==> config.mk <==
export PLATFORM = asap7
export DESIGN_NAME = prio_interrupt_controller
export DESIGN_NICKNAME = d
export VERILOG_FILES = /design/src/rtl/prio_interrupt_controller.sv
export SDC_FILE = /design/constraint.sdc
export NUM_CORES = 2
export LEC_CHECK = 0
export BUFFER_PORTS_ARGS = -buffer_cell BUFx4_ASAP7_75t_R
export CELL_PAD_IN_SITES_DETAIL_PLACEMENT = 1
export CELL_PAD_IN_SITES_GLOBAL_PLACEMENT = 1
export CORE_ASPECT_RATIO = 1.5
export CORE_UTILIZATION = 40
export CORNER = TC
export CTS_BUF_LIST = BUFx8_ASAP7_75t_R BUFx16f_ASAP7_75t_R
export DETAILED_ROUTE_END_ITERATION = 8
export GPL_TIMING_DRIVEN = 0
export PLACE_DENSITY = 0.8
export SETUP_SLACK_MARGIN = 50.0
export SLEW_MARGIN = 20
export SYNTH_ARGS = -nofsm -noshare
export SYNTH_HDL_FRONTEND = slang
export SYNTH_SLANG_ARGS = --single-unit
==> constraint.sdc <==
# times in ps, capacitances in fF
create_clock -name clk -period 4620 [get_ports clk]
set_clock_uncertainty 5 [all_clocks]
set_input_delay 924 -clock clk [delete_from_list [all_inputs] [get_ports clk]]
set_output_delay 924 -clock clk [all_outputs]
set_load 5 [all_outputs]
==> src/rtl/prio_interrupt_controller.sv <==
// prio_interrupt_controller
//
// Purpose:
//   Priority interrupt controller sitting between device interrupt lines,
//   the memory-bus config path and the core's interrupt handshake. Each
//   line can be edge or level triggered. Each line has a programmable
//   priority (0 = most urgent). A global threshold filters out lines whose
//   priority is not below it. One interrupt at a time is presented to the
//   core, together with its vector PC and line ID.
//
// Ports:
//   clk, rst            clock, synchronous active-high reset
//   irq_lines           raw device interrupt lines
//   cfg_we/sel/id/wdata config write port
//                       sel: 0 mask, 1 mode (1=level), 2 vector, 3 priority,
//                       4 threshold
//   cfg_rdata           combinational read of the register chosen by
//                       cfg_sel/cfg_id
//   pending             current pending vector
//   signal_interrupt    one-cycle request pulse to the core
//   int_accepted        core has taken the interrupt
//   interrupt_serviced  core finished the handler
//   interrupt_PC        vector of the active interrupt (0 when idle)
//   active_id           ID of the active interrupt
//   in_service          an interrupt is being signalled or serviced
//
// Optional feature macro: INT_ACCEPT_TIMEOUT_EN
//   When defined, WAIT_ACCEPT gives up after TIMEOUT_CYCLES cycles without
//   int_accepted. It returns to IDLE, keeps pending, and sets a sticky flag
//   that reads as cfg_rdata[31] with cfg_sel=4. Any threshold write clears
//   the flag.

module prio_interrupt_controller #(
  parameter int INTERRUPT_LINES = 32,
  parameter int INTERRUPT_BITS  = $clog2(INTERRUPT_LINES),
  parameter int PRIO_BITS       = 3,
  parameter int TIMEOUT_CYCLES  = 64
) (
  input  logic                       clk,
  input  logic                       rst,
  input  logic [INTERRUPT_LINES-1:0] irq_lines,
  input  logic                       cfg_we,
  input  logic [2:0]                 cfg_sel,
  input  logic [INTERRUPT_BITS-1:0]  cfg_id,
  input  logic [31:0]                cfg_wdata,
  output logic [31:0]                cfg_rdata,
  output logic [INTERRUPT_LINES-1:0] pending,
  output logic                       signal_interrupt,
  input  logic                       int_accepted,
  input  logic                       interrupt_serviced,
  output logic [31:0]                interrupt_PC,
  output logic [INTERRUPT_BITS-1:0]  active_id,
  output logic                       in_service
);

  localparam int L = INTERRUPT_LINES;

  typedef enum logic [1:0] {IDLE, SIGNAL, WAIT_ACCEPT, IN_SERVICE} state_t;

  state_t                    state_q, state_d;
  logic [L-1:0]              mask_q, mask_d;
  logic [L-1:0]              mode_q, mode_d;
  logic [L-1:0]              pending_q, pending_d;
  logic [L-1:0]              irq_prev_q;
  logic [31:0]               vector_q [L];
  logic [31:0]               vector_d [L];
  logic [PRIO_BITS-1:0]      prio_q [L];
  logic [PRIO_BITS-1:0]      prio_d [L];
  logic [PRIO_BITS:0]        threshold_q, threshold_d;
  logic [INTERRUPT_BITS-1:0] active_id_q, active_id_d;

  logic                      id_valid;
  logic                      found;
  logic [INTERRUPT_BITS-1:0] best_id;
  logic [PRIO_BITS-1:0]      best_prio;
  logic                      service_done;
  logic                      timeout_expired;
  logic                      timeout_flag;

  // A non-power-of-two line count leaves some IDs without a backing line.
  assign id_valid = (int'(cfg_id) < L);

  // Config registers: a write lands at the next edge.
  always_comb begin
    mask_d      = mask_q;
    mode_d      = mode_q;
    vector_d    = vector_q;
    prio_d      = prio_q;
    threshold_d = threshold_q;
    if (cfg_we) begin
      case (cfg_sel)
        3'd0: mask_d = L'(cfg_wdata);
        3'd1: mode_d = L'(cfg_wdata);
        3'd2: if (id_valid) vector_d[cfg_id] = cfg_wdata;
        3'd3: if (id_valid) prio_d[cfg_id] = cfg_wdata[PRIO_BITS-1:0];
        3'd4: threshold_d = cfg_wdata[PRIO_BITS:0];
        default: ;
      endcase
    end
  end

  // Winner search: strict less-than keeps the lowest ID on a priority tie.
  always_comb begin
    found     = 1'b0;
    best_id   = '0;
    best_prio = '0;
    for (int i = 0; i < L; i++) begin
      if (pending_q[i] && mask_q[i] && ({1'b0, prio_q[i]} < threshold_q) &&
          (!found || (prio_q[i] < best_prio))) begin
        found     = 1'b1;
        best_id   = INTERRUPT_BITS'(i);
        best_prio = prio_q[i];
      end
    end
  end

  // Handshake FSM and its outputs. Arbitration only happens in IDLE, so an
  // active interrupt is never preempted.
  always_comb begin
    state_d          = state_q;
    active_id_d      = active_id_q;
    service_done     = 1'b0;
    signal_interrupt = 1'b0;
    in_service       = 1'b0;
    interrupt_PC     = '0;
    case (state_q)
      IDLE: begin
        if (found) begin
          active_id_d = best_id;
          state_d     = SIGNAL;
        end
      end
      SIGNAL: begin
        signal_interrupt = 1'b1;
        in_service       = 1'b1;
        interrupt_PC     = vector_q[active_id_q];
        state_d          = WAIT_ACCEPT;
      end
      WAIT_ACCEPT: begin
        in_service   = 1'b1;
        interrupt_PC = vector_q[active_id_q];
        if (int_accepted) begin
          state_d = IN_SERVICE;
        end else if (timeout_expired) begin
          state_d = IDLE;
        end
      end
      IN_SERVICE: begin
        in_service   = 1'b1;
        interrupt_PC = vector_q[active_id_q];
        if (interrupt_serviced) begin
          service_done = 1'b1;
          state_d      = IDLE;
        end
      end
      default: state_d = IDLE;
    endcase
  end

  // Pending update. For a line in edge mode, a fresh rising edge overrides
  // the service clear. Level lines just follow the masked input. Dropping the
  // mask or changing the mode wipes the bit in the same edge.
  always_comb begin
    pending_d = '0;
    for (int i = 0; i < L; i++) begin
      if (mode_q[i]) begin
        pending_d[i] = irq_lines[i] & mask_q[i];
      end else begin
        pending_d[i] = pending_q[i] &
                       ~(service_done && (active_id_q == INTERRUPT_BITS'(i)));
        if (irq_lines[i] && !irq_prev_q[i] && mask_q[i]) begin
          pending_d[i] = 1'b1;
        end
      end
      if (!mask_d[i] || (mode_d[i] != mode_q[i])) begin
        pending_d[i] = 1'b0;
      end
    end
  end

`ifdef INT_ACCEPT_TIMEOUT_EN
  localparam int CNT_BITS = $clog2(TIMEOUT_CYCLES + 1);

  logic [CNT_BITS-1:0] wait_cnt_q, wait_cnt_d;
  logic                timeout_q, timeout_d;

  // wait_cnt counts completed WAIT_ACCEPT cycles. It expires on the last one.
  // If a threshold write lands in the same edge as an expiry, the expiry wins.
  assign timeout_expired = (state_q == WAIT_ACCEPT) &&
                           (wait_cnt_q == CNT_BITS'(TIMEOUT_CYCLES - 1));
  assign timeout_flag    = timeout_q;

  always_comb begin
    wait_cnt_d = '0;
    if ((state_q == WAIT_ACCEPT) && (state_d == WAIT_ACCEPT)) begin
      wait_cnt_d = wait_cnt_q + 1'b1;
    end
    timeout_d = timeout_q;
    if (cfg_we && (cfg_sel == 3'd4)) begin
      timeout_d = 1'b0;
    end
    if (timeout_expired && !int_accepted) begin
      timeout_d = 1'b1;
    end
  end

  always_ff @(posedge clk) begin
    if (rst) begin
      wait_cnt_q <= '0;
      timeout_q  <= 1'b0;
    end else begin
      wait_cnt_q <= wait_cnt_d;
      timeout_q  <= timeout_d;
    end
  end
`else
  assign timeout_expired = 1'b0;
  assign timeout_flag    = 1'b0;
`endif

  // State and configuration registers.
  always_ff @(posedge clk) begin
    if (rst) begin
      state_q     <= IDLE;
      mask_q      <= '0;
      mode_q      <= '0;
      pending_q   <= '0;
      irq_prev_q  <= '0;
      threshold_q <= {1'b1, {PRIO_BITS{1'b0}}};
      active_id_q <= '0;
      for (int i = 0; i < L; i++) begin
        vector_q[i] <= '0;
        prio_q[i]   <= '0;
      end
    end else begin
      state_q     <= state_d;
      mask_q      <= mask_d;
      mode_q      <= mode_d;
      pending_q   <= pending_d;
      irq_prev_q  <= irq_lines;
      threshold_q <= threshold_d;
      active_id_q <= active_id_d;
      vector_q    <= vector_d;
      prio_q      <= prio_d;
    end
  end

  // Config readback.
  always_comb begin
    cfg_rdata = '0;
    case (cfg_sel)
      3'd0: cfg_rdata = 32'(mask_q);
      3'd1: cfg_rdata = 32'(mode_q);
      3'd2: if (id_valid) cfg_rdata = vector_q[cfg_id];
      3'd3: if (id_valid) cfg_rdata = 32'(prio_q[cfg_id]);
      3'd4: cfg_rdata = {timeout_flag, 31'(threshold_q)};
      default: cfg_rdata = '0;
    endcase
  end

  assign pending   = pending_q;
  assign active_id = active_id_q;

endmodule

# Word-level counts from Yosys, hierarchy flattened
# Cells that the tools add are included.
dict set report totals {
  wordCells 917
  regBits 1259
  out_inout_bits 103
  input_bits 77
}
dict set report op_classes {
  n_lt_le_gt_ge 66
  n_eq_ne 73
  bitwise 98
  reduce_logical 391
  mux 187
}
# op n
set op_table {}
lappend op_table {{1024-bit bitwise mux} 1}
lappend op_table {{32-bit binary-select mux with 5-bit select} 2}
lappend op_table {{32-bit two-way mux} 10}
lappend op_table {{1-bit logical AND} 192}
lappend op_table {{32-bit demux with 5-bit select} 1}
lappend op_table {{32-bit one-hot mux with 5 select lines} 1}
lappend op_table {{5-bit two-way mux} 30}
lappend op_table {{3-bit by 4-bit < comparator with 1-bit output} 32}
lappend op_table {{3-bit two-way mux} 34}
lappend op_table {{1-bit two-way mux} 101}
lappend op_table {{96-bit bitwise mux} 1}
lappend op_table {{1-bit logical NOT} 95}
lappend op_table {{3-bit < comparator} 31}
lappend op_table {{5-bit == test (second input constant)} 16}
lappend op_table {{1-bit AND} 64}
lappend op_table {{2-bit OR reduction} 32}
lappend op_table {{1-bit logical OR} 63}
lappend op_table {{5-bit by 4-bit == test with 1-bit output (second input constant)} 8}
lappend op_table {{1-bit inequality test} 32}
lappend op_table {{1-bit inverter} 32}
lappend op_table {{5-bit by 3-bit == test with 1-bit output (second input constant)} 4}
lappend op_table {{3-bit binary-select mux with 5-bit select} 1}
lappend op_table {{3-bit demux with 5-bit select} 1}
lappend op_table {{6-bit >= comparator (second input constant)} 2}
lappend op_table {{18 further kinds} 29}

# Longest topological paths before layout
dict set report depth {
  ltp_word 129
  depth_mapped 86
  ltp_nobuf 80
}

# Worst setup path after synthesis
# Ideal clock, no wire load.
dict set report synth_timing {
  path_kind {register to register}
  from {register threshold_q[3]}
  to {register active_id_q[1] (netlist: active_id[1])}
  arrival_ps 2690.6
  synth_period_minus_slack_ps 2715.7
  setup_time_ps 20.1
  path_stages_with_launch 86
  path_buffers 5
  setup_slack_ps 1904.3
  required_time_ps 4594.9
  path_cell_list {DFFHQNx1 -> BUFx6f -> OR4x1 -> NAND2x1 -> AO31x2 -> AOI221x1 -> OR4x1 -> AO22x2 -> AO32x1 -> AO21x1 -> AO32x1 -> OAI21x1 -> AOI221x1 -> AOI21x1 -> OA21x2 -> MAJx2 -> OAI21x1 -> AO221x2 -> [... 50 more ...] -> AO21x2 -> AOI211x1 -> OR3x1 -> AO32x2 -> AOI21x1 -> OA21x2 -> AO221x2 -> AND3x1 -> OA31x2 -> BUFx6f -> NOR3x1 -> OR3x2 -> OAI21x1 -> AO221x1 -> AO31x2 -> AO21x1 -> AO211x2 -> OA211x2}
}
dict set report synth_between {
  elab_chain_cells 128
  word_cells_on_any_way 282
  classes_between {order compare: 63; mux: 93; reduce/logical: 126}
}
# element line
set synth_lines {}
lappend synth_lines {{from (decl)} 69} ;# logic [PRIO_BITS:0] threshold_q, threshold_d;
lappend synth_lines {{from (signal assigned)} 229} ;# threshold_q <= {1'b1, {PRIO_BITS{1'b0}}};
lappend synth_lines {{from (signal assigned)} 241} ;# threshold_q <= threshold_d;
lappend synth_lines {{3-bit by 4-bit < comparator with 1-bit output} 108} ;# if (pending_q[i] && mask_q[i] && ({1'b0, prio_q[i]} < threshold_q) &&
lappend synth_lines {{1-bit logical AND} 108}
lappend synth_lines {{3-bit two-way mux / 1-bit two-way mux (equally long branches)} 108}
lappend synth_lines {{3-bit < comparator / 1-bit logical NOT (equally long branches)} 109} ;# (!found || (prio_q[i] < best_prio))) begin
lappend synth_lines {{1-bit logical OR} 109}
lappend synth_lines {{1-bit logical AND} 108}
lappend synth_lines {{3-bit two-way mux / 1-bit two-way mux (equally long branches)} 108}
lappend synth_lines {{3-bit < comparator / 1-bit logical NOT (equally long branches)} 109}
lappend synth_lines {{[... 112 more ...]} -}
lappend synth_lines {{1-bit logical OR} 109}
lappend synth_lines {{1-bit logical AND} 108}
lappend synth_lines {{3-bit two-way mux / 1-bit two-way mux (equally long branches)} 108}
lappend synth_lines {{3-bit < comparator / 1-bit logical NOT (equally long branches)} 109}
lappend synth_lines {{1-bit logical OR} 109}
lappend synth_lines {{1-bit logical AND} 108}
lappend synth_lines {{1-bit two-way mux} 108}
lappend synth_lines {{2-bit AND reduction (no line)} -}
lappend synth_lines {{to (signal assigned)} 242} ;# active_id_q <= active_id_d;
lappend synth_lines {{to (decl)} 70} ;# logic [INTERRUPT_BITS-1:0] active_id_q, active_id_d;
# Several ways; a longest one is shown, not always the timed one.
# A chain may end at the register's enable or synchronous reset.

# Worst setup path after layout
dict set report layout_timing {
  from {register threshold_q[1]}
  to {register active_id_q[1] (netlist: active_id[1])}
}
# The elaborated chain is that of the path after synthesis.

==> metrics.md <==
| Metric | Value |
|---|---|
| Outcome | complete, no violations |
| Wire length on M4 | 11.8 mm |
| Row count | 245 |
| Max-slew headroom | 0.444 |
| ANT cells | 0 |
| Fin cells | 10900 |
| Starting Density | 0.401 |
| Synth area leader | DFFHQNx1 |
| Chip Width | 46.2 um |
| Commonest non-fill, non-tap cell in the layout | OA211x2 |
| Worst Setup SP | threshold_q[1] |
| Slew Viols, Final | 0 |
| M2 WL | 14.5 mm |
| # Post-CTS Setup Buffers | 0 |
| Worst-skew pair later-pin latency | 105 ps |
| FFs w/ async S/R, synth | 0 |
| Vias in the first global route | 102000 |
| Setup CP Type | reg2reg |
| Drt total wl | roughly 73 mm |
| Pre-antenna DRT Iters | 8 |
| P_leak | 1.34 uW |
| Routed length per placed instance | 6.67 um |
| Final instance area | 1240 um^2 |
| CP most frequent cell | OA211x2 |
| Clock-pin slew on the worst setup and hold paths | 20 ps |
| Post-synthesis sequential area ratio | 0.314 |
| Grt total ovfl | 0 |
| Pwr per Cell Area | approximately 550 nW/um^2 |
| CP required | between 4000 and 5000 ps |
| CP Launch Type | flip-flop |
| Layout cell share with drive strength beyond 1 | 0.421 |
| Crit path DAT | a little over 3000 ps |
| Netlist Area Pre-Place | 1170 um^2 |
| Final setup viols | 0 |
| GRT Total Usage | 0.264 |
| Max-cap check violation count | 0 |
| Post-synth net total | 10100 |
| Reg2reg start | threshold_q[1] |
| Worst Setup End Kind | flip-flop |
| CTS Root Cell | BUFx16f |
| Via Count | around 120k |
| # IOs | 180 |
| Max H-tree Level | 3 |
| Resized cells post-CTS | 0 |
| Top cell type's share of synthesized area | 0.314 |
| Syn_area_per_cell | about 0.12 um^2 |
| Hold-fix buffers at CTS | 0 |
| Fmax achieved | 332 MHz |
| Worst-Margin Slew | 178 ps |
| Util after Layout | 0.424 |
| Via/cell ratio | 11.3 |
| Layout net count | 10300 |
| Placed Cells | 10800 |
| Synth area leaders | DFFHQNx1 (31%), OA211x2 (23%), NAND2x1 (11%) |
| Peak supply drop | 322 uV |
| Hold Violations, Final | 0 |
| WL M3 | 29.5 mm |
| Clock Tree Buf Depth | 3 |
| CTS tree | done |
| Hpwl dp | ~57 mm |
| P&R area growth vs syn | 5.60% |
| Most frequent cells in the layout | OA211x2 (2276), NAND2x1 (1461), DFFHQNx1 (1259), AO21x1 (1252), BUFx2 (1112) |
| GP Congestion | 0.952 |
| Post-DRT Antenna Nets | 0 |
| Die height | 68.3 um |
| Setup tns final | 0 ps |
| First-pass GRT wire length | roughly 90 mm |
| Yosys cell types | 49 |
| Fin crit period | 3013 ps |
| Critical Path Fanout Max | 10 |
| DIE AREA | 3150 um^2 |
| HP Start | mode_q[25] |
| Core Region | just under 3000 um^2 |
| CP peak stage delay | roughly 64 ps |
| FF+latch count, synth | 1259 |
| Final period utilization | 0.652 |
| Clk sinks | 1259 |
| Ys Warns | 1 |
| Critical path's slowest cell | AOI221x1 |
| TritonCTS Buffers | 68 |
| Min-Delay Path Class | reg2reg |
| RSZ-0062 raised after global routing | false |
| Main flop type after synthesis | DFFHQNx1 |
| Largest net degree at the start of global routing | 29 |
| Synthesized instance count | 10000 |
| Port bufs | 167 |
| DRC viols | 0 |
| Initial DRC count | 4659 |
| Area after DPL | 1210 um^2 |
[stage by stage]
step	hold slack [ps]	setup slack (ps)	total power [uW]
2_1_floorplan	69.2	1904	388
3_5_place_dp	73.3	1666	421
3_3_place_gp	71.0	1703	421
5_1_grt	76.2	1558	671
6_report	74.3	1607	675
4_1_cts	69.6	1655	660
[cells in the mapped netlist, types with 2 or more instances]
cell,number
OA211x2,2276
NAND2x1,1461
DFFHQNx1,1259
AO21x1,1252
BUFx2,1112
INVx1,1043
OA21x2,365
OR3x1,255
NOR2x1,170
AND2x2,116
AND3x1,113
AO32x1,79
OR4x1,66
OR2x2,44
AOI21x1,38
MAJx2,35
OAI21x1,35
AO221x1,30
AOI211x1,30
AND4x1,29
OR5x1,28
XOR2x2,23
NOR3x1,17
AO33x2,15
AOI22x1,15
NAND3x1,15
OAI22x1,15
AO211x2,12
AO31x2,12
OA31x2,10
AO222x2,8
AO22x1,7
BUFx6f,6
AOI221x1,5
OA22x2,5
AO21x2,4
AO221x2,2
BUFx3,2
OR3x2,2
[worst max-delay path, delay by kind of cell, from the launching register on]
family          cells  cell delay, ps
fa+ha+maj           1              29
buf+inv             7             163
compound gates     57            2010
simple gates       21             700
flops               1              51
[per-layer routing]
metal / GRT usage / vias up / share of wire
M7: 0.0838 / - / 0.038
M6: 0.0144 / 427 / 0.013
M5: 0.285 / 946 / 0.18
M4: 0.138 / 5564 / 0.16
M3: 0.469 / 16400 / 0.41
M2: 0.371 / 63500 / 0.20
M1: - / 36000 / -
[final cells by class]
class,instances,area [um^2]
fillers,18700,1680
inverters,1045,45.8
multi-input cells,6596,675
well taps,613,17.9
flip-flops and latches,1259,367
plain buffers,1121,82.2
repair buffers,167,17.0
clock buffers,84,25.9
clock inverters,38,4.69
[registers in the layout (all words and copies together), names as in the netlist]
signal,count
threshold_q,4
mode_q,32
active_id,5
state_q,2
irq_prev_q,32
mask_q,32
prio_q,96
vector_q,1024
pending,32
[path summary, 6_finish.rpt]
kind,to,slack (ps),cells past startpoint
worst min-delay path,mode_q[25],74,2
worst max register to register,active_id[1],1607,86
worst max-delay path,active_id[1],1607,86
worst min register to register,mode_q[25],74,2
[kinds of logic (layout without fill, tap and decap cells)]
family          after synthesis  after routing  synth area share
buf+inv                    2166           2455             0.109
compound gates             4217           4217             0.392
xor+xnor                     23             23           0.00315
fa+ha+maj                    35             35           0.00392
flops                      1259           1259             0.314
simple gates               2321           2321             0.178
[power breakdown]
group | internal [uW] | leakage (uW) | switching (uW) | total, uW
Clock | 124 | 0.0451 | 134 | 258
Combinational | 26.0 | 1.02 | 63.8 | 90.8
Sequential | 324 | 0.276 | 1.70 | 326
Total | 474 | 1.34 | 199 | 675
No activity file was read; power rests on OpenSTA's default activity.
